--- src/rtl/bitwise_logic_unit_if.sv ---
// rtl/bitwise_logic_unit_if.sv - operand/result handshake bundle for bitwise_logic_unit
// zero/parity members exist only when BLU_FLAGS_EN is defined.
interface bitwise_logic_unit_if #(
    parameter int WIDTH = 8,
    parameter int DEPTH = 4
);
    logic                     in_valid;
    logic                     in_ready;
    logic [2:0]               op;
    logic                     chain;
    logic [WIDTH-1:0]         a;
    logic [WIDTH-1:0]         b;
    logic                     out_valid;
    logic                     out_ready;
    logic [WIDTH-1:0]         y;
    logic [$clog2(DEPTH):0]   level;
`ifdef BLU_FLAGS_EN
    logic                     zero;
    logic                     parity;

    modport master (
        output in_valid, op, chain, a, b, out_ready,
        input  in_ready, out_valid, y, level, zero, parity
    );
    modport slave (
        input  in_valid, op, chain, a, b, out_ready,
        output in_ready, out_valid, y, level, zero, parity
    );
`else
    modport master (
        output in_valid, op, chain, a, b, out_ready,
        input  in_ready, out_valid, y, level
    );
    modport slave (
        input  in_valid, op, chain, a, b, out_ready,
        output in_ready, out_valid, y, level
    );
`endif
endinterface

--- src/rtl/bitwise_logic_unit.sv ---
// rtl/bitwise_logic_unit.sv - registered 8-op bitwise logic unit with chain accumulator and output FIFO
// Define BLU_FLAGS_EN to store and present per-entry zero/parity flags.
module bitwise_logic_unit #(
    parameter int WIDTH = 8,
    parameter int DEPTH = 4
) (
    input  logic                  clk,
    input  logic                  rst,
    bitwise_logic_unit_if.slave   bus
);
    localparam int PW = $clog2(DEPTH);

    logic [WIDTH-1:0] acc_q, acc_d;
    logic [PW-1:0]    wr_ptr_q, wr_ptr_d;
    logic [PW-1:0]    rd_ptr_q, rd_ptr_d;
    logic [PW:0]      level_q, level_d;
    logic [WIDTH-1:0] mem_q [DEPTH];
    logic [WIDTH-1:0] mem_d [DEPTH];

    logic             accept;
    logic             pop;
    logic             not_empty;
    logic [WIDTH-1:0] a_sel;
    logic [WIDTH-1:0] result;

    // DEPTH is a power of two, so the level MSB is set only when full.
    assign bus.in_ready  = ~level_q[PW];
    assign not_empty     = (level_q != '0);
    assign bus.out_valid = not_empty;
    assign bus.y         = not_empty ? mem_q[rd_ptr_q] : '0;
    assign bus.level     = level_q;

    assign accept = bus.in_valid & ~level_q[PW];
    assign pop    = bus.out_ready & not_empty;
    assign a_sel  = bus.chain ? acc_q : bus.a;

    always_comb begin
        result = '0;
        case (bus.op)
            3'd0: result = a_sel | bus.b;
            3'd1: result = a_sel & bus.b;
            3'd2: result = ~(a_sel | bus.b);
            3'd3: result = ~(a_sel & bus.b);
            3'd4: result = a_sel ^ bus.b;
            3'd5: result = ~(a_sel ^ bus.b);
            3'd6: result = ~a_sel;
            3'd7: result = bus.b;
            default: result = '0;
        endcase
    end

    always_comb begin
        acc_d    = acc_q;
        wr_ptr_d = wr_ptr_q;
        rd_ptr_d = rd_ptr_q;
        level_d  = level_q;
        mem_d    = mem_q;
        if (accept) begin
            mem_d[wr_ptr_q] = result;
            wr_ptr_d        = wr_ptr_q + 1'b1;
            acc_d           = result;
        end
        if (pop) begin
            rd_ptr_d = rd_ptr_q + 1'b1;
        end
        case ({accept, pop})
            2'b10:   level_d = level_q + 1'b1;
            2'b01:   level_d = level_q - 1'b1;
            default: level_d = level_q;
        endcase
    end

    always_ff @(posedge clk) begin
        if (rst) begin
            acc_q    <= '0;
            wr_ptr_q <= '0;
            rd_ptr_q <= '0;
            level_q  <= '0;
        end else begin
            acc_q    <= acc_d;
            wr_ptr_q <= wr_ptr_d;
            rd_ptr_q <= rd_ptr_d;
            level_q  <= level_d;
        end
    end

    // Storage is left uncleared; y is masked while the FIFO is empty.
    always_ff @(posedge clk) begin
        mem_q <= mem_d;
    end

`ifdef BLU_FLAGS_EN
    logic zero_mem_q [DEPTH];
    logic zero_mem_d [DEPTH];
    logic par_mem_q  [DEPTH];
    logic par_mem_d  [DEPTH];

    assign bus.zero   = not_empty & zero_mem_q[rd_ptr_q];
    assign bus.parity = not_empty & par_mem_q[rd_ptr_q];

    always_comb begin
        zero_mem_d = zero_mem_q;
        par_mem_d  = par_mem_q;
        if (accept) begin
            zero_mem_d[wr_ptr_q] = (result == '0);
            par_mem_d[wr_ptr_q]  = ^result;
        end
    end

    always_ff @(posedge clk) begin
        zero_mem_q <= zero_mem_d;
        par_mem_q  <= par_mem_d;
    end
`endif

endmodule

--- src/flat_wrapper.sv ---
// flat-port wrapper written by rule: the top's interface ports become plain ports
module bitwise_logic_unit_flat 
#(
    parameter int WIDTH = 8,
    parameter int DEPTH = 4
)
  (clk, rst, bus_in_valid, bus_op, bus_chain, bus_a, bus_b, bus_out_ready, bus_in_ready, bus_out_valid, bus_y, bus_level);
  bitwise_logic_unit_if #(.WIDTH(WIDTH), .DEPTH(DEPTH)) bus_i ();
  input  logic clk;
  input  logic rst;
  input wire logic [$bits(bus_i.in_valid)-1:0] bus_in_valid;
  input wire logic [$bits(bus_i.op)-1:0] bus_op;
  input wire logic [$bits(bus_i.chain)-1:0] bus_chain;
  input wire logic [$bits(bus_i.a)-1:0] bus_a;
  input wire logic [$bits(bus_i.b)-1:0] bus_b;
  input wire logic [$bits(bus_i.out_ready)-1:0] bus_out_ready;
  output wire logic [$bits(bus_i.in_ready)-1:0] bus_in_ready;
  output wire logic [$bits(bus_i.out_valid)-1:0] bus_out_valid;
  output wire logic [$bits(bus_i.y)-1:0] bus_y;
  output wire logic [$bits(bus_i.level)-1:0] bus_level;
  assign bus_i.in_valid = bus_in_valid;
  assign bus_i.op = bus_op;
  assign bus_i.chain = bus_chain;
  assign bus_i.a = bus_a;
  assign bus_i.b = bus_b;
  assign bus_i.out_ready = bus_out_ready;
  assign bus_in_ready = bus_i.in_ready;
  assign bus_out_valid = bus_i.out_valid;
  assign bus_y = bus_i.y;
  assign bus_level = bus_i.level;
  bitwise_logic_unit #(.WIDTH(WIDTH), .DEPTH(DEPTH)) u_core (.clk(clk), .rst(rst), .bus(bus_i));
endmodule
--- config.mk ---
export PLATFORM = ihp-sg13g2
export DESIGN_NAME = bitwise_logic_unit_flat
export DESIGN_NICKNAME = d
export VERILOG_FILES = /design/src/rtl/bitwise_logic_unit_if.sv /design/src/rtl/bitwise_logic_unit.sv /design/src/flat_wrapper.sv
export SDC_FILE = /design/constraint.sdc
export NUM_CORES = 1
export LEC_CHECK = 0
export ABC_CLOCK_PERIOD_IN_PS = 1700
export BUFFER_PORTS_ARGS = -buffer_cell sg13g2_buf_2
export CAP_MARGIN = 20
export CORE_MARGIN = 30
export CORE_UTILIZATION = 58
export CTS_CLUSTER_DIAMETER = 30
export DETAILED_ROUTE_END_ITERATION = 12
export HOLD_SLACK_MARGIN = 0.15
export PLACE_DENSITY = 0.84
export SETUP_SLACK_MARGIN = 0.15
export SLEW_MARGIN = 5
export SYNTH_ARGS = -nofsm -noshare
export SYNTH_HDL_FRONTEND = slang
export SYNTH_SLANG_ARGS = --single-unit
--- constraint.sdc ---
create_clock -name clk -period 1.7 [get_ports clk]
set_input_delay 0.34 -clock clk [delete_from_list [all_inputs] [get_ports clk]]
set_output_delay 0.34 -clock clk [all_outputs]
set_load 0.005 [all_outputs]
--- ihp-sg13g2_excerpts/config.mk ---
# From ihp-sg13g2/config.mk (excerpt)
# A value set with ?= is a default, which the design's own settings replace.
export DONT_USE_CELLS += \
sg13g2_lgcp_1 \
sg13g2_sighold \
sg13g2_slgcp_1 \
sg13g2_dfrbp_2
export IO_PLACER_V ?= Metal2
export IO_PLACER_H ?= Metal3
export CORE_MARGIN ?= 17.5
export PLACE_DENSITY ?= 0.65
export MIN_ROUTING_LAYER    ?= Metal2
export MAX_ROUTING_LAYER    ?= Metal5
--- ihp-sg13g2_excerpts/tech.lef ---
# From ihp-sg13g2/lef/sg13g2_tech.lef (excerpt)
LAYER Metal1
  TYPE ROUTING ;
  DIRECTION HORIZONTAL ;
  PITCH 0.42 ;
  WIDTH 0.16 ;
END Metal1
LAYER Metal2
  TYPE ROUTING ;
  DIRECTION VERTICAL ;
  PITCH 0.48 ;
  WIDTH 0.20 ;
END Metal2
LAYER Metal3
  TYPE ROUTING ;
  DIRECTION HORIZONTAL ;
  PITCH 0.42 ;
  WIDTH 0.20 ;
END Metal3
LAYER Metal4
  TYPE ROUTING ;
  DIRECTION VERTICAL ;
  PITCH 0.48 ;
  WIDTH 0.20 ;
END Metal4
LAYER Metal5
  TYPE ROUTING ;
  DIRECTION HORIZONTAL ;
  PITCH 0.42 ;
  WIDTH 0.20 ;
END Metal5
# From ihp-sg13g2/lef/sg13g2_stdcell.lef (excerpt)
SITE CoreSite
  CLASS CORE ;
  SIZE 0.48 BY 3.78 ;
END CoreSite
--- ihp-sg13g2_excerpts/setRC.tcl ---
# From ihp-sg13g2/setRC.tcl (excerpt)
# Resistance in kohm and capacitance in pF, per um of wire. Final timing uses extracted values instead.
set_layer_rc -layer Metal2 -resistance 2.53519E-03 -capacitance 1.69121E-04
set_layer_rc -layer Metal3 -resistance 1.54329E-03 -capacitance 1.82832E-04
set_layer_rc -layer Metal4 -resistance 6.31424E-04 -capacitance 1.66454E-04
set_layer_rc -layer Metal5 -resistance 6.84051E-04 -capacitance 8.57431E-05
set_wire_rc -signal -resistance 2.07259E-03 -capacitance 1.73072E-04
set_wire_rc -clock -resistance 2.48603E-03 -capacitance 1.44812E-04
--- ihp-sg13g2_excerpts/cells.lib ---
/* Excerpt of the cell library that the flow read, with its values unchanged. It holds, for a
   selection of cell families, the type with the most instances after synthesis of run 1. It also
   covers part of the worst setup path after synthesis of run 1. Some of that path's arcs have their
   delay table, with only the index points near the path's slews and loads. Of an arc's conditions,
   only those that set its delay on the path are kept. Other cells, attributes and tables are
   omitted. */
/* ihp-sg13g2/lib/sg13g2_stdcell_typ_1p20V_25C.lib */
library (sg13g2_stdcell_typ_1p20V_25C) {
  delay_model : table_lookup;
  capacitive_load_unit (1,pf);
  leakage_power_unit : "1pW";
  time_unit : "1ns";
  voltage_unit : "1V";
  input_threshold_pct_fall : 50;
  input_threshold_pct_rise : 50;
  nom_temperature : 25;
  nom_voltage : 1.2;
  output_threshold_pct_fall : 50;
  output_threshold_pct_rise : 50;
  slew_lower_threshold_pct_fall : 20;
  slew_lower_threshold_pct_rise : 20;
  slew_upper_threshold_pct_fall : 80;
  slew_upper_threshold_pct_rise : 80;
  operating_conditions (sg13g2_stdcell_typ_1p20V_25C) {
    process : 1;
    temperature : 25;
    voltage : 1.2;
  }
  lu_table_template (TIMING_DELAY_7x7ds1) {
    variable_1 : input_net_transition;
    variable_2 : total_output_net_capacitance;
  }
  cell (sg13g2_a21oi_1) {
    area : 9.072;
    cell_leakage_power : 114.477;
    pin (Y) {
      direction : "output";
      function : "!((A1*A2)+B1)";
    }
    pin (A1) {
      direction : "input";
      capacitance : 0.00301392;
    }
    pin (A2) {
      direction : "input";
      capacitance : 0.00304949;
    }
    pin (B1) {
      direction : "input";
      capacitance : 0.00287829;
    }
  }
  cell (sg13g2_a221oi_1) {
    area : 14.5152;
    pin (Y) {
      direction : "output";
      function : "!((A1*A2)+(B1*B2)+C1)";
      timing () {
        related_pin : "A2";
        timing_sense : negative_unate;
        timing_type : combinational;
        when : "(A1 * B1 * !B2 * !C1)";
        cell_rise (TIMING_DELAY_7x7ds1) {
          index_1 ("0.0186, 0.0966, 0.174");
          index_2 ("0.001, 0.0234");
          values ( \
            "0.118621, 0.318279", \
            "0.148888, 0.349803", \
            "0.16945, 0.373222" \
          );
        }
      }
    }
    pin (A1) {
      direction : "input";
      capacitance : 0.00296655;
    }
    pin (A2) {
      direction : "input";
      capacitance : 0.00300247;
    }
    pin (B1) {
      direction : "input";
      capacitance : 0.00292453;
    }
    pin (B2) {
      direction : "input";
      capacitance : 0.00302059;
    }
    pin (C1) {
      direction : "input";
      capacitance : 0.0028559;
    }
  }
  cell (sg13g2_buf_16) {
    area : 45.36;
    pin (X) {
      direction : "output";
      function : "A";
      timing () {
        related_pin : "A";
        timing_sense : positive_unate;
        timing_type : combinational;
        cell_rise (TIMING_DELAY_7x7ds1) {
          index_1 ("0.0186, 0.0966");
          index_2 ("0.001, 0.3744");
          values ( \
            "0.0559696, 0.129942", \
            "0.09361, 0.168776" \
          );
        }
      }
    }
    pin (A) {
      direction : "input";
      capacitance : 0.0170499;
    }
  }
  cell (sg13g2_dfrbpq_1) {
    area : 48.9888;
    cell_leakage_power : 510.516;
    pin (Q) {
      direction : "output";
      function : "IQ";
    }
    pin (CLK) {
      direction : "input";
      capacitance : 0.00276968;
    }
    pin (D) {
      direction : "input";
      capacitance : 0.00141962;
    }
    pin (RESET_B) {
      direction : "input";
      capacitance : 0.00508666;
    }
    ff (IQ,IQN) {
      clear : "RESET_B'";
      clocked_on : "CLK";
      next_state : "D";
    }
  }
  cell (sg13g2_mux2_1) {
    area : 18.144;
    pin (X) {
      direction : "output";
      function : "(!S*A0)+(S*A1)";
      timing () {
        related_pin : "A0";
        timing_sense : positive_unate;
        timing_type : combinational;
        cell_fall (TIMING_DELAY_7x7ds1) {
          index_1 ("0.0186, 0.0966");
          index_2 ("0.001, 0.0234");
          values ( \
            "0.0971854, 0.171616", \
            "0.128783, 0.204304" \
          );
        }
      }
    }
    pin (A0) {
      direction : "input";
      capacitance : 0.00278055;
    }
    pin (A1) {
      direction : "input";
      capacitance : 0.00288461;
    }
    pin (S) {
      direction : "input";
      capacitance : 0.00505031;
    }
  }
  cell (sg13g2_mux2_2) {
    area : 19.9584;
    pin (X) {
      direction : "output";
      function : "(!S*A0)+(S*A1)";
      timing () {
        related_pin : "S";
        timing_sense : negative_unate;
        timing_type : combinational;
        when : "(A0 * !A1)";
        cell_fall (TIMING_DELAY_7x7ds1) {
          index_1 ("0.0186, 0.0966");
          index_2 ("0.001, 0.0468, 0.078");
          values ( \
            "0.15996, 0.238554, 0.27659", \
            "0.193317, 0.272163, 0.310003" \
          );
        }
      }
    }
    pin (A0) {
      direction : "input";
      capacitance : 0.00277208;
    }
    pin (A1) {
      direction : "input";
      capacitance : 0.00287527;
    }
    pin (S) {
      direction : "input";
      capacitance : 0.00504218;
    }
  }
  cell (sg13g2_nand2_1) {
    area : 7.2576;
    cell_leakage_power : 81.2456;
    pin (Y) {
      direction : "output";
      function : "!(A*B)";
    }
    pin (A) {
      direction : "input";
      capacitance : 0.00288593;
    }
    pin (B) {
      direction : "input";
      capacitance : 0.00297812;
    }
  }
  cell (sg13g2_nor3_2) {
    area : 16.3296;
    pin (Y) {
      direction : "output";
      function : "!(A+B+C)";
      timing () {
        related_pin : "B";
        timing_sense : negative_unate;
        timing_type : combinational;
        cell_fall (TIMING_DELAY_7x7ds1) {
          index_1 ("0.0186, 0.0966, 0.174, 0.3294");
          index_2 ("0.001, 0.0468");
          values ( \
            "0.0259962, 0.0790378", \
            "0.0530125, 0.125909", \
            "0.0680966, 0.161696", \
            "0.0881933, 0.215769" \
          );
        }
      }
    }
    pin (A) {
      direction : "input";
      capacitance : 0.00575969;
    }
    pin (B) {
      direction : "input";
      capacitance : 0.0057518;
    }
    pin (C) {
      direction : "input";
      capacitance : 0.00557185;
    }
  }
  cell (sg13g2_o21ai_1) {
    area : 9.072;
    cell_leakage_power : 126.64;
    pin (Y) {
      direction : "output";
      function : "!((A1+A2)*B1)";
    }
    pin (A1) {
      direction : "input";
      capacitance : 0.00337155;
    }
    pin (A2) {
      direction : "input";
      capacitance : 0.0033406;
    }
    pin (B1) {
      direction : "input";
      capacitance : 0.00320963;
    }
  }
  cell (sg13g2_or2_1) {
    area : 9.072;
    pin (X) {
      direction : "output";
      function : "(A+B)";
      timing () {
        related_pin : "B";
        timing_sense : positive_unate;
        timing_type : combinational;
        cell_fall (TIMING_DELAY_7x7ds1) {
          index_1 ("0.0186, 0.0966");
          index_2 ("0.001, 0.0234, 0.039");
          values ( \
            "0.0860163, 0.150795, 0.186651", \
            "0.117977, 0.183621, 0.219802" \
          );
        }
      }
    }
    pin (A) {
      direction : "input";
      capacitance : 0.00246875;
    }
    pin (B) {
      direction : "input";
      capacitance : 0.00229712;
    }
  }
}
* Word-level counts from Yosys, hierarchy flattened
Cells that the tools add are included.
Cells by class: add/subtract/negate cells 4, magnitude comparators 3, eq/ne operators 9, multiplexer cells 10, bitwise gates (word level) 12, reduce and logical (&&, ||, !) cells 4
Operator list (count):
- 8-bit case mux with 8 select lines | 1
- 8-bit 2-to-1 mux | 5
- 32-bit bitwise mux | 1
- 8-bit NOT | 4
- 8-bit binary-select mux with 2-bit select | 1
- 8-bit demux with 2-bit select | 1
- 3-bit == test, second input constant | 4
- 8-bit AND | 1
- 8-bit bitwise OR | 1
- 8-bit bitwise XOR | 1
- 3-bit by 2-bit == test with 1-bit output, second input constant | 2
- 3-bit greater-or-equal comparator, second input constant | 2
- 2-bit NOT with 3-bit output | 2
- 3-bit case mux with 2 select lines | 1
- 2-bit by 1-bit adder with 2-bit output, second input constant | 2
- 3-bit by 1-bit adder with 3-bit output, second input constant | 1
- 3-bit by 1-bit == test with 1-bit output, second input constant | 1
- 3-bit zero test | 1
- 3-bit by 1-bit less-than comparator with 1-bit output, second input constant | 1
- 3-bit nonzero test | 1
- 3-bit by 1-bit subtractor with 3-bit output, second input constant | 1
- 1-bit AND | 2
- 2-bit by 1-bit == test with 1-bit output, second input constant | 1
- 2-bit == test, second input constant | 1
- 3 further kinds | 3
Storage, ports and cells: register bits 47, input port bits 24, output and inout port bits 13, word-level logic and storage cells 50

* Longest topological paths before layout
Gate-level depths: netlist of run 1.
depth after elaboration 6, depth in mapped cells 7

* Least setup slack after synthesis of run 1
Ideal clock, no wire load.
kind input port to flip-flop, start input port bus_chain, end register u_core.mem_q[10] (netlist name), setup time 122 ps, arrival time 1072 ps, required time 1578 ps, slack 506 ps, cell stages on the path 6, path through buf_16 > mux2_2 > or2_1 > a221oi_1 > nor3_2 > mux2_1
Between the ends: cells in the longest elaborated chain, start to end 5
RTL lines:
- start: declaration | RTL line flat_wrapper.sv:13 | input wire logic [$bits(bus_i.chain)-1:0] bus_chain;
- 8-bit 2-to-1 mux * | RTL line bitwise_logic_unit.sv:35 | assign a_sel = bus.chain ? acc_q : bus.a;
- 8-bit bitwise XOR (tied with other cells) | RTL line bitwise_logic_unit.sv:44, bitwise_logic_unit.sv:45
- 8-bit NOT, on equally long branches | RTL line bitwise_logic_unit.sv:45, bitwise_logic_unit.sv:42, bitwise_logic_unit.sv:43
- 8-bit case mux with 8 select lines * | RTL line bitwise_logic_unit.sv:39 | case (bus.op)
- 32-bit bitwise mux * | RTL line bitwise_logic_unit.sv:59 | mem_d[wr_ptr_q] = result;
- end signal: assignment | RTL line bitwise_logic_unit.sv:89 | mem_q <= mem_d;
- end: declaration | RTL line bitwise_logic_unit.sv:17 | logic [WIDTH-1:0] mem_q [DEPTH];
Every way passes the cells marked *; elsewhere a longest branch is shown, timed or not. A chain may end at the register's enable or synchronous reset.

* Worst setup path after layout of run 1
start register u_core.level_q[0], in the netlist u_core.bus.level[0], end output port bus_y[0]
Between the ends: cells in the longest elaborated chain, start to end 2
RTL lines:
- start: declaration | RTL line bitwise_logic_unit.sv:16 | logic [PW:0] level_q, level_d;
- start signal: assignment | RTL line bitwise_logic_unit.sv:83 | level_q <= level_d;
- 3-bit nonzero test | RTL line bitwise_logic_unit.sv:28 | assign not_empty = (level_q != '0);
- 8-bit 2-to-1 mux | RTL line bitwise_logic_unit.sv:30 | assign bus.y = not_empty ? mem_q[rd_ptr_q] : '0;
- end: declaration | RTL line flat_wrapper.sv:19 | output wire logic [$bits(bus_i.y)-1:0] bus_y;
No other way between the ends.

* Cells and area after synthesis of run 1, for the excerpt's cell types
Instances and area:
- nand2_1 | count 48, area of all instances 348.4 sq um
- dfrbpq_1 | count 47, area of all instances 2302.5 sq um
- o21ai_1 | count 43, area of all instances 390.1 sq um
- a21oi_1 | count 20, area of all instances 181.4 sq um
- or2_1 | count 9, area of all instances 81.6 sq um
- mux2_2 | count 8, area of all instances 159.7 sq um
- mux2_1 | count 4, area of all instances 72.6 sq um
- buf_16 | count 1, area of all instances 45.4 sq um
- nor3_2 | count 1, area of all instances 16.3 sq um
- a221oi_1 | count 1, area of all instances 14.5 sq um
- types not in the excerpt (26) | count 141, area of all instances 1674.4 sq um
- all cells | count 323, area of all instances 5286.8 sq um

* Cell delays on the worst setup path before layout of run 1
Ideal clock, no wire load.
Start of the path: kind input port to flip-flop, arrival at the input port 0.3400 ns
Arcs:
- buf_16 | pins A->X, edges rise->rise, input slew 0.0000 ns, fanout 8, load 0.0407 pF, cell delay 0.0548 ns, arrival at the output 0.3948 ns
- mux2_2 | pins S->X, edges rise->fall, input slew 0.0232 ns, fanout 5, load 0.0130 pF, cell delay 0.1825 ns, arrival at the output 0.5774 ns
- or2_1 | pins B->X, edges fall->fall, input slew 0.0516 ns, fanout 1, load 0.0030 pF, cell delay 0.1052 ns, arrival at the output 0.6826 ns
- a221oi_1 | pins A2->Y, edges fall->rise, input slew 0.0284 ns, fanout 2, load 0.0083 pF, cell delay 0.1872 ns, arrival at the output 0.8698 ns
- nor3_2 | pins B->Y, edges rise->fall, input slew 0.1721 ns, fanout 4, load 0.0110 pF, cell delay 0.0880 ns, arrival at the output 0.9577 ns
- mux2_1 | pins A0->X, edges fall->fall, input slew 0.0575 ns, fanout 1, load 0.0014 pF, cell delay 0.1144 ns, arrival at the output 1.0721 ns
End of the path: arrival time 1.0721 ns, required time 1.5781 ns, slack 0.5060 ns

==> results of run 1 <==
==> per-stage QoR <==
stage | area, µm² | hold slack [ns] | setup WS [ns] | util
after floorplan | 5621 | 0.2622 | 0.5060 | -
after global placement | 5850 | 0.2712 | 0.3011 | 0.6513
after detailed placement | 5850 | 0.2756 | 0.2397 | 0.6513
after CTS | 5986 | 0.2553 | 0.1678 | 0.6665
after global routing | 5988 | 0.2396 | 0.1861 | 0.6667
final | 5988 | 0.2602 | 0.2928 | 0.6667
==> synthesized netlist by cell type <==
| library cell | instances | area, µm² |
|---|---|---|
| sg13g2_nor2b_1 | 11 | 99.79 |
| sg13g2_buf_4 | 7 | 101.6 |
| sg13g2_xnor2_1 | 3 | 43.55 |
| sg13g2_and3_1 | 2 | 25.40 |
| sg13g2_buf_8 | 2 | 47.17 |
| sg13g2_a21oi_1 | 20 | 181.4 |
| sg13g2_inv_2 | 2 | 14.52 |
| sg13g2_xor2_1 | 10 | 145.2 |
| sg13g2_or2_2 | 1 | 10.89 |
| sg13g2_a21oi_2 | 1 | 14.52 |
| sg13g2_or3_1 | 1 | 12.70 |
| sg13g2_nand2b_1 | 2 | 18.14 |
| sg13g2_nand2_1 | 48 | 348.4 |
| sg13g2_tiehi | 1 | 7.258 |
| sg13g2_and2_1 | 9 | 81.65 |
| sg13g2_buf_2 | 7 | 63.50 |
| sg13g2_o21ai_1 | 43 | 390.1 |
| sg13g2_nor3_2 | 1 | 16.33 |
| sg13g2_buf_1 | 8 | 58.06 |
| sg13g2_nand3_1 | 16 | 145.2 |
| sg13g2_nor2_1 | 6 | 43.55 |
| sg13g2_mux2_2 | 8 | 159.7 |
| sg13g2_nor3_1 | 7 | 63.50 |
| sg13g2_a22oi_1 | 9 | 97.64 |
| sg13g2_mux4_1 | 8 | 304.8 |
| sg13g2_mux2_1 | 4 | 72.58 |
| sg13g2_a21o_1 | 8 | 101.6 |
| sg13g2_or2_1 | 9 | 81.65 |
| sg13g2_or3_2 | 1 | 14.52 |
| sg13g2_nand3b_1 | 1 | 12.70 |
| sg13g2_dfrbpq_1 | 47 | 2302 |
| sg13g2_inv_1 | 10 | 54.43 |
| sg13g2_a221oi_1 | 1 | 14.52 |
| sg13g2_nand4_1 | 7 | 76.20 |
| sg13g2_or4_2 | 1 | 16.33 |
| sg13g2_buf_16 | 1 | 45.36 |
==> layout by cell type (no fill, tap or decap) <==
| master | instances |
|---|---|
| sg13g2_buf_1 | 28 |
| sg13g2_inv_2 | 2 |
| sg13g2_mux2_1 | 4 |
| sg13g2_dfrbpq_1 | 46 |
| sg13g2_xor2_1 | 10 |
| sg13g2_mux4_1 | 8 |
| sg13g2_mux2_2 | 8 |
| sg13g2_buf_4 | 10 |
| sg13g2_dfrbpq_2 | 1 |
| sg13g2_and3_1 | 2 |
| sg13g2_nand2_1 | 48 |
| sg13g2_or4_2 | 1 |
| sg13g2_a22oi_1 | 9 |
| sg13g2_a21oi_2 | 1 |
| sg13g2_xnor2_1 | 3 |
| sg13g2_a21o_1 | 8 |
| sg13g2_or3_1 | 1 |
| sg13g2_o21ai_1 | 43 |
| sg13g2_or2_2 | 1 |
| sg13g2_tiehi | 47 |
| sg13g2_or2_1 | 9 |
| sg13g2_nand4_1 | 7 |
| sg13g2_inv_1 | 11 |
| sg13g2_or3_2 | 1 |
| sg13g2_and2_1 | 9 |
| sg13g2_buf_2 | 36 |
| sg13g2_nor3_2 | 1 |
| sg13g2_nor3_1 | 7 |
| sg13g2_nand3_1 | 16 |
| sg13g2_nor2_1 | 6 |
| sg13g2_nand2b_1 | 2 |
| sg13g2_a221oi_1 | 1 |
| sg13g2_a21oi_1 | 20 |
| sg13g2_nand3b_1 | 1 |
| sg13g2_nor2b_1 | 11 |
==> power by group through the flow <==
stage / registers [mW] / logic (mW) / clock network, mW
detailed placement: 2.01 / 0.587 / 0
floorplan: 1.96 / 0.445 / 0
CTS: 1.99 / 0.590 / 0.442
global placement: 2.00 / 0.567 / 0
global route: 2.01 / 0.651 / 0.478
finish: 1.99 / 0.586 / 0.435
==> per-layer routing <==
metal | share of wire | routed length [µm] | global-route usage | up-vias
Metal5 | 0 | 0 | 0 | -
Metal4 | 0.034 | 328 | 0 | 0
Metal3 | 0.39 | 3741 | 0.07651 | 72
Metal2 | 0.58 | 5595 | 0.1563 | 1127
Metal1 | - | - | - | 1316
==> cell type report <==
cell class	instances	area share
timing repair buffer	65	0.09091
multi-input combinational	238	0.4330
tie	47	0.05697
sequential	47	0.3848
inverter	12	0.01152
clock buffer	9	0.02182
clock inverter	1	0.0009091
==> worst max-delay path: stages (launching register included) <==
cell and delay, ns:
sg13g2_dfrbpq_1 0.26, sg13g2_or3_1 0.20, sg13g2_buf_1 0.18, sg13g2_and2_1 0.12, sg13g2_buf_2 0.07
==> state kept, by name, indices dropped and copies added (netlist names) <==
register          count
u_core.rd_ptr_q       2
u_core.bus.level      3
u_core.mem_q         32
u_core.wr_ptr_q       2
u_core.acc_q          8
==> cells by family after synthesis <==
| kind of cell | count (synthesis) | share of synthesized area |
|---|---|---|
| buffers and inverters | 37 | 0.07276 |
| flip-flops | 47 | 0.4355 |
| AND/OR/NAND/NOR | 123 | 0.2018 |
| XOR/XNOR | 13 | 0.03569 |
| other | 1 | 0.001373 |
| multiplexers | 20 | 0.1016 |
| AO/OA/AOI/OAI | 82 | 0.1513 |
==> worst max path at each step <==
stage / cells past startpoint / slack [ns] / to
after global placement: 7 / 0.30 / u_core.mem_q[14]$_DFFE_PP_
after detailed placement: 6 / 0.24 / u_core.mem_q[3]$_DFFE_PP_
final: 4 / 0.29 / bus_y[0]
after CTS: 4 / 0.17 / bus_y[7]
after floorplan: 6 / 0.51 / u_core.mem_q[10]$_DFFE_PP_
after global routing: 4 / 0.19 / bus_y[4]
==> timing repair <==
| item | 4_1_cts | 5_1_grt |
|---|---|---|
| resized for setup | 0 | 1 |
| hold buffers | 0 | 0 |
| setup endpoints to repair | 0 | 4 |
| setup buffers | 0 | 0 |
==> summary.txt, run 1 <==
Run status
  – Run status: finished, final reports clean

Yosys
  – Cells after synthesis: about 320
  – Register bit count reported by yosys: 47
  – Number of warnings issued by yosys: 1
  – Post-synthesis instance area: between 5000 and 6000 µm²
  – Number of library cell types mapped by synthesis: 36
  – Part of the Yosys area used for sequential elements: 0.4355
  – Post-Syn Area per Cell: 16.37 µm²

Timing
  – Setup-failing EPs final: 0
  – RSZ-0062 raised after global routing: false
  – Final Hold Fails: 0
  – Worst clock skew: about 0.0085 ns
  – Worst slew slack as a fraction of its limit: 0.8928
  – Transition time at the pin with the least slew margin: about 0.27 ns
  – Final number of max-transition violations: 0
  – Upper clock frequency limit: 710.6 MHz
  – Tmin final: roughly 1.4 ns
  – Ratio of final minimum period to clock period: 0.8277
  – Post-route setup TNS: 0 ns
  – Number of max-fanout violations in the final report: 0

Power and ir drop
  – Sequential cell fraction of total power: 0.661
  – Internal power: 2.375 mW
  – Peak VDD IR: between 5000 and 6000 µV
  – Switching part of the total: 0.2107
  – Portion of total power attributed to combinational logic: 0.195
  – Total power density per cell area: approximately 500 nW/µm²
  – Switching power: approximately 0.63 mW
  – Leakage power: 212.5 nW
  – Total Power Consumption: about 3 mW
  – Clock share of power: 0.144

Global route
  – Maximum number of pins on one net before global-route repair: 9
  – Overall track demand over capacity in global routing: 0.05588
  – Antenna violations before repair: 0
  – First-pass GRT wire length: between 15000 and 20000 µm
  – Vias in the first global route: approximately 2400
  – Grt total ovfl: 0

Critical path
  – Data arrival time at the worst-slack endpoint: around 1.1 ns
  – Critical Path End Type: output pin
  – Worst-case register-to-register setup slack: around 0.53 ns
  – Critical path data required time: around 1.4 ns
  – Crit path launch type: flip-flop
  – Kind of critical path: reg2out
  – Start point of the critical path: u_core.bus.level[0]$_SDFFE_PP0P_
  – Largest fanout on the critical path: 7
  – Logic depth of the worst register-to-register path: 4
  – Worst flop-to-flop path startpoint: u_core.bus.level[2]$_SDFFE_PP0P_
  – Reg-to-Reg End: u_core.mem_q[5]$_DFFE_PP_

Clock tree
  – TritonCTS sink count: 47
  – Total CTS buffers: 9
  – CTS tree: done
  – Clock root buffer master: sg13g2_buf_4
  – Max Root-Sink Buffers: 2
  – Number of H-tree branching levels: 3
  – CTS clk-pin slew, worst paths: ~0.05 ns
  – Insertion delay of the later-clocked pin in the worst-skew pair: 0.24 ns

Run
  – Max-cap check violation count: 0

Drt
  – Routed Wire Length: 9665 µm
  – Initial DRC count: between 100 and 150
  – Number of iterations in the first detailed-routing pass: 4
  – DRC viols: 0
  – Number of vias in the routed layout: approximately 2500
  – Via density per instance: 6.002
  – Detail Route Antenna Nets: 0
  – Average detailed-routed wire length per instance: between 20 and 25 µm

Hold path
  – Worst hold stages: 2
  – Hold_sp: rst
  – Hold-critical path endpoint: u_core.acc_q[1]$_SDFFE_PP0P_
  – Worst Hold Class: in2reg

Place
  – Cells after DPL: 409
  – Port-buffer cells: 36
  – Half-perimeter wire length of the detailed placement result: 7684 µm
  – Final weighted congestion in routability-driven placement: 0.4932

Final layout
  – Fill cell total of the finished layout: 475
  – Total area of multi-input combinational cells: 2593 µm²
  – Area of all sequential standard cells: approximately 2300 µm²
  – Count of nets after finishing: roughly 440
  – Share of layout cells above drive strength 1: 0.1480
  – ANT cells: 0
  – Area delta synth->final: 13.25%
  – Final Instance Count excl. Fillers: about 420

Floorplanning
  – Tap Cells: 0
  – I/O pin count: 37
  – Die outline area: between 20000 and 25000 µm²
  – Starting Density: 0.5887
  – Die X-Extent: about 160 µm
  – Site row count: 25
  – Die height: 155.5 µm
  – Floorplan Core Area: approximately 9000 µm²
Note: power is estimated with default switching activity, not from simulation.
==> inputs of run 2 (changes only) <==
ABC_CLOCK_PERIOD_IN_PS = 1250   (was 1700)
CORE_UTILIZATION = 53   (was 58)
PLACE_DENSITY = 0.81   (was 0.84)
clock period = 1.25 ns   (was 1.7 ns; I/O delays follow)
==> summary.txt, run 2 (synthesized netlist as in run 1, its figures left out) <==
Run status
  – Run status: finished, final reports clean

Final layout
  – Area delta synth->final: 21.96%
  – Share of layout cells above drive strength 1: 0.2075 (+0.05953)
  – Commonest non-fill, non-tap cells in the layout: 47 x sg13g2_nand2_1, 47 x sg13g2_buf_2, 47 x sg13g2_tiehi
  – Largest register by flop count: u_core.mem_q
  – ANT cells: 0 (unchanged)
  – Count of nets after finishing: 478 (+7.7%)
  – Flip-flop count of the largest register, all copies and words added: 32 (unchanged)
  – Finished Core Util: 0.6603 (-0.006318)
  – Fill cell total of the finished layout: 514 (+8.2%)
  – Final non-filler cell area: 6448 µm² (+7.7%)

Hold path
  – Worst Hold Class: in2reg
  – Worst hold stages: 2 (unchanged)
  – Hold_sp: rst
  – Hold-critical path endpoint: u_core.acc_q[0]$_SDFFE_PP0P_

Run
  – Max-cap check violation count: 0 (unchanged)

Critical path
  – Critical path data required time: 1.00 ns (-0.36 ns)
  – Worst-case register-to-register setup slack: 0.20 ns (-0.33 ns)
  – Largest fanout on the critical path: 7 (unchanged)
  – Worst path buffer plus inverter count: 2 (unchanged)
  – Critical Path End Type: output pin
  – Kind of critical path: reg2out
  – Cell family contributing the most delay on the critical path: multiplexers
  – Worst flop-to-flop path startpoint: u_core.bus.level[2]$_SDFFE_PP0P_
  – Critical-path cell list: buf_16 > mux4_1 > and2_1 > buf_2
  – Data arrival time at the worst-slack endpoint: 0.93 ns (-0.14 ns)
  – Standard cell with the maximum stage delay on the critical path: sg13g2_mux4_1
  – Logic depth of the worst register-to-register path: 6 (+2)
  – Reg-to-Reg End: u_core.mem_q[21]$_DFFE_PP_
  – Slowest cell delay on critical path: 0.23 ns (-0.03 ns)
  – Crit path launch type: flip-flop

Timing
  – Number of max-fanout violations in the final report: 0 (unchanged)
  – Upper clock frequency limit: approximately 850 MHz
  – Post-route setup TNS: 0 ns (unchanged)
  – Ratio of final minimum period to clock period: 0.9420
  – RSZ-0062 raised after global routing: true
  – Final number of max-transition violations: 0 (unchanged)
  – Worst slew slack as a fraction of its limit: 0.9179 (+0.02508)
  – Final Hold Fails: 0 (unchanged)
  – Tmin final: 1.178 ns
  – Worst path setup slack after routing: 0.07244 ns (-0.2204 ns)
  – Setup-failing EPs final: 0 (unchanged)
  – Worst clock skew: 0.01058 ns (+0.002062 ns)
  – Transition time at the pin with the least slew margin: 0.2058 ns (-0.06288 ns)

Place
  – Final weighted congestion in routability-driven placement: 0.5040 (+2.2%)
  – Port-buffer cells: 36 (unchanged)
  – Worst slack, placed: -0.07328 ns (-0.3130 ns)
  – Total placed instance area: 6149 µm² (+5.1%)
  – Half-perimeter wire length of the detailed placement result: 8171 µm (+6.3%)

Floorplanning
  – I/O pin count: 37 (unchanged)
  – Die height: 159.9 µm (+2.8%)
  – Die X-Extent: 159.9 µm (+2.8%)
  – Floorplan Core Area: 9765 µm² (+8.7%)
  – Site row count: 26 (+4.0%)
  – Die outline area: 25560 µm² (+5.7%)
  – Starting Density: 0.5414 (-0.04725)
  – Tap Cells: 0 (unchanged)

Drt
  – Average detailed-routed wire length per instance: 22.88 µm (-0.82%)
  – Initial DRC count: 162 (+9.5%)
  – Number of iterations in the first detailed-routing pass: 5 (+1)
  – Number of vias in the routed layout: 2595 (+3.2%)
  – DRC viols: 0 (unchanged)
  – Detail Route Antenna Nets: 0 (unchanged)
  – Via density per instance: 5.728 (-4.6%)
  – Routed Wire Length: 10360 µm (+7.2%)

Global route
  – Antenna violations before repair: 0 (unchanged)
  – Grt total ovfl: 0 (unchanged)
  – Overall track demand over capacity in global routing: 0.05404 (-0.001832)
  – First-pass GRT wire length: 16010 µm (+4.0%)
  – Maximum number of pins on one net before global-route repair: 9 (unchanged)
  – Vias in the first global route: 2593 (+7.8%)

Clock tree
  – TritonCTS sink count: 47 (unchanged)
  – Insertion delay of the later-clocked pin in the worst-skew pair: 0.23 ns (about the same)
  – Number of H-tree branching levels: 3 (unchanged)
  – CTS tree: done
  – Max Root-Sink Buffers: 2 (unchanged)
  – CTS clk-pin slew, worst paths: 0.05 ns (about the same)
  – Clock root buffer master: sg13g2_buf_4
  – Total CTS buffers: 9 (unchanged)

Power and ir drop
  – Peak VDD IR: 8899 µV (+70%)
  – Leakage power: 242.4 nW (+14%)
  – Total power density per cell area: 656.0 nW/µm² (+31%)
[run 2: routing by layer]
| metal | up-vias | GRT usage | wire, µm |
|---|---|---|---|
| Metal3 | 41 | 0.08295 | 4413 |
| Metal4 | 0 | 0 | 205 |
| Metal5 | - | 0 | 0 |
| Metal1 | 1380 | - | - |
| Metal2 | 1174 | 0.1396 | 5745 |
[run 2: cell type report]
class / instances / area, µm² / area share
Sequential cell: 47 / 2313 / 0.3588
Inverter: 12 / 68.95 / 0.01069
Multi-Input combinational cell: 238 / 2600 / 0.4032
Tie cell: 47 / 341.1 / 0.05290
Timing Repair Buffer: 99 / 988.8 / 0.1533
Clock buffer: 9 / 130.6 / 0.02026
Clock inverter: 1 / 5.443 / 0.0008441
[run 2: power by group]
group	switching, mW	internal (mW)	total (mW)
Clock	0.324	0.267	0.591
Combinational	0.429	0.520	0.948
Sequential	0.133	2.56	2.69
[run 2: worst max-delay path by stage]
stage / from / slack, ns / to / cells after the start
finish: u_core.rd_ptr_q[0]$_SDFFE_PP0P_ / 0.07 / bus_y[0] / 4
CTS: u_core.rd_ptr_q[0]$_SDFFE_PP0P_ / 0.05 / bus_y[7] / 4
global route: u_core.rd_ptr_q[0]$_SDFFE_PP0P_ / 0.01 / bus_y[0] / 4
detailed placement: bus_chain / -0.07 / u_core.mem_q[4]$_DFFE_PP_ / 7
global placement: bus_chain / -0.007 / u_core.mem_q[3]$_DFFE_PP_ / 7
floorplan: bus_chain / 0.15 / u_core.acc_q[2]$_SDFFE_PP0P_ / 6
[run 2: through the flow]
step           hold WS, ns  instances  total power [mW]
5_1_grt             0.1910        453             4.421
4_1_cts             0.1959        447             4.237
6_report            0.2061        453             4.230
3_3_place_gp        0.2714        431             3.560
3_5_place_dp        0.2781        431             3.613
2_1_floorplan       0.2622        369             3.272
[run 2: what timing repair did]
action / in CTS / in global routing
setup buffers: 6 / 6
pin swaps: 9 / 11
hold buffers: 0 / 0
resized for setup: 7 / 9
endpoints found under the setup margin: 14 / 35
==> inputs of run 3 (changes only) <==
BUFFER_PORTS_ARGS = not set   (was -buffer_cell sg13g2_buf_2)
CORE_UTILIZATION = 57   (was 53)
CTS_CLUSTER_DIAMETER = not set   (was 30)
DONT_BUFFER_PORTS = 1   (was not set)
==> summary.txt, run 3 (synthesized netlist as in run 1, its figures left out) <==
Global route
  – First-pass GRT wire length: 14720 µm (-8.1%)
  – Overall track demand over capacity in global routing: 0.05366 (-0.0003810)
  – Grt total ovfl: 0 (unchanged)
  – Vias in the first global route: 2290 (-12%)
  – Maximum number of pins on one net before global-route repair: 26 (+17)
  – Antenna violations before repair: 0 (unchanged)

Final layout
  – Area delta synth->final: 9.506%
  – Share of layout cells above drive strength 1: 0.1140 (-0.09352)
  – Area of all sequential standard cells: 2313 µm² (unchanged)
  – ANT cells: 0 (unchanged)
  – Fill cell total of the finished layout: 459 (-11%)
  – Most common library cell in the layout ignoring fill and taps: sg13g2_nand2_1
  – Count of nets after finishing: 411 (-14%)
  – Total area of multi-input combinational cells: 2602 µm² (about the same)
  – Largest register by flop count: u_core.mem_q
  – Flip-flop count of the largest register, all copies and words added: 32 (unchanged)
  – Commonest non-fill, non-tap cells in the layout: 48 x sg13g2_nand2_1, 47 x sg13g2_tiehi, 43 x sg13g2_o21ai_1

Power and ir drop
  – Internal power: 3.236 mW (-3.2%)
  – Clock share of power: 0.144 (+0.004)
  – Peak VDD IR: 5704 µV (-36%)
  – Switching part of the total: 0.2006 (-0.008851)
  – Leakage power: 237.5 nW (-2.0%)
  – Switching power: 0.8121 mW (-8.3%)
  – Sequential cell fraction of total power: 0.667 (+0.031)
  – Total power density per cell area: 699.3 nW/µm² (+6.6%)
  – Portion of total power attributed to combinational logic: 0.190 (-0.034)

Drt
  – Via density per instance: 6.130 (+7.0%)
  – Initial DRC count: 167 (+3.1%)
  – Number of iterations in the first detailed-routing pass: 4 (-1)
  – Routed Wire Length: 9557 µm (-7.8%)
  – Average detailed-routed wire length per instance: 24.76 µm (+8.2%)
  – Detail Route Antenna Nets: 0 (unchanged)
  – Number of vias in the routed layout: 2366 (-8.8%)
  – DRC viols: 0 (unchanged)

Timing
  – RSZ-0062 raised after global routing: true
  – Ratio of final minimum period to clock period: 0.8873 (-0.05470)
  – Fin Hold WS: 0.2065 ns (+0.0003790 ns)
  – Post-route setup TNS: 0 ns (unchanged)
  – Tmin final: 1.109 ns (-0.06838 ns)
  – Setup-failing EPs final: 0 (unchanged)
  – Worst path setup slack after routing: 0.1408 ns (+0.06838 ns)
  – Transition time at the pin with the least slew margin: 0.2153 ns (+0.009495 ns)
  – Worst clock skew: 0.004510 ns (-0.006071 ns)
  – Final number of max-transition violations: 0 (unchanged)
  – Final Hold Fails: 0 (unchanged)
  – Upper clock frequency limit: 901.6 MHz (+6.2%)
  – Number of max-fanout violations in the final report: 0 (unchanged)
  – Worst slew slack as a fraction of its limit: 0.9141 (-0.003787)

Floorplanning
  – Starting Density: 0.5828 (+0.04137)
  – Die X-Extent: 156.3 µm (-2.2%)
  – Die height: 156.3 µm (-2.2%)
  – Tap Cells: 0 (unchanged)
  – I/O pin count: 37 (unchanged)
  – Site row count: 25 (-3.8%)
  – Floorplan Core Area: 9072 µm² (-7.1%)
  – Die outline area: 24430 µm² (-4.4%)

Critical path
  – Largest fanout on the critical path: 4 (-3)
  – Critical path data required time: 1.00 ns (about the same)
  – Crit path launch type: flip-flop
  – Kind of critical path: reg2out
  – Data arrival time at the worst-slack endpoint: 0.86 ns (-0.07 ns)
  – Critical Path End Type: output pin
  – Logic depth of the worst register-to-register path: 5 (-1)

Clock tree
  – Max Root-Sink Buffers: 2 (unchanged)
  – Total CTS buffers: 9 (unchanged)
  – CTS clk-pin slew, worst paths: 0.04 ns (about the same)
  – Number of H-tree branching levels: 3 (unchanged)
  – CTS tree: done
  – Clock root buffer master: sg13g2_buf_4
  – Insertion delay of the later-clocked pin in the worst-skew pair: 0.23 ns (about the same)
  – TritonCTS sink count: 47 (unchanged)

Run
  – Max-cap check violation count: 0 (unchanged)

Place
  – Final weighted congestion in routability-driven placement: 0.4998 (-0.83%)
  – Port-buffer cells: 0 (-100%)
  – Half-perimeter wire length of the detailed placement result: 7458 µm (-8.7%)
  – Worst slack, placed: 0.08595 ns (+0.1592 ns)

Run status
  – Run status: finished, final reports clean

Hold path
  – Worst hold stages: 3 (+1)
  – Worst Hold Class: in2reg
-- run 3: cell types whose count changed in the layout (fill, tap and decap cells not counted), moves of 3 or more --
| cell | delta |
|---|---|
| sg13g2_buf_2 | -44 |
| sg13g2_buf_1 | -15 |
| sg13g2_and2_1 | -3 |
| sg13g2_buf_4 | -7 |
| sg13g2_and2_2 | +3 |
-- run 3: worst paths after layout --
path	slack (ns)	endpoint	from
hold / removal	0.21	u_core.rd_ptr_q[1]$_SDFFE_PP0P_	bus_out_ready
hold reg to reg	0.29	u_core.mem_q[6]$_DFFE_PP_	u_core.mem_q[6]$_DFFE_PP_
setup reg to reg	0.21	u_core.mem_q[9]$_DFFE_PP_	u_core.acc_q[1]$_SDFFE_PP0P_
setup / recovery	0.14	bus_y[6]	u_core.rd_ptr_q[0]$_SDFFE_PP0P_
-- run 3: cell type report --
class,count,area share
sequential,47,0.3996
clock buffer,9,0.02256
tie,47,0.05892
timing repair buffer,32,0.05641
clock inverter,1,0.0009401
inverter,12,0.01222
multi-input combinational,238,0.4494
-- run 3: layer usage --
metal	wire length, µm	global-route usage	up-vias
Metal1	-	-	1240
Metal2	5130	0.1420	1071
Metal3	4036	0.07969	55
Metal4	390	0	0
Metal5	0	0	-
-- run 3: repair_timing --
action                                 CTS  global route
resized for setup                       14             8
endpoints found under the hold margin   15             0
setup buffers                            2             4
hold buffers                             1             0
setup endpoints to repair               21            28
pin swaps                                2             6
-- run 3: through the flow --
stage	area, µm²	cells	total power, mW	utilization
floorplan	5621	369	3.272	-
global placement	5479	367	3.388	0.6040
detailed placement	5479	367	3.426	0.6040
CTS	5710	380	4.053	0.6294
global route	5790	386	4.230	0.6382
finish	5790	386	4.048	0.6382
-- run 3: critical path, cell delays in order, from the launching register on --
cell	delay, ns
sg13g2_dfrbpq_2	0.21
sg13g2_buf_8	0.09
sg13g2_mux4_1	0.23
sg13g2_and2_1	0.10
-- run 3: power groups by stage --
stage               clock (mW)  sequential (mW)  combinational (mW)
floorplan                    0             2.67               0.606
global placement             0             2.71               0.681
detailed placement           0             2.72               0.704
CTS                      0.604             2.70               0.747
global route             0.650             2.72               0.858
finish                   0.581             2.70               0.769
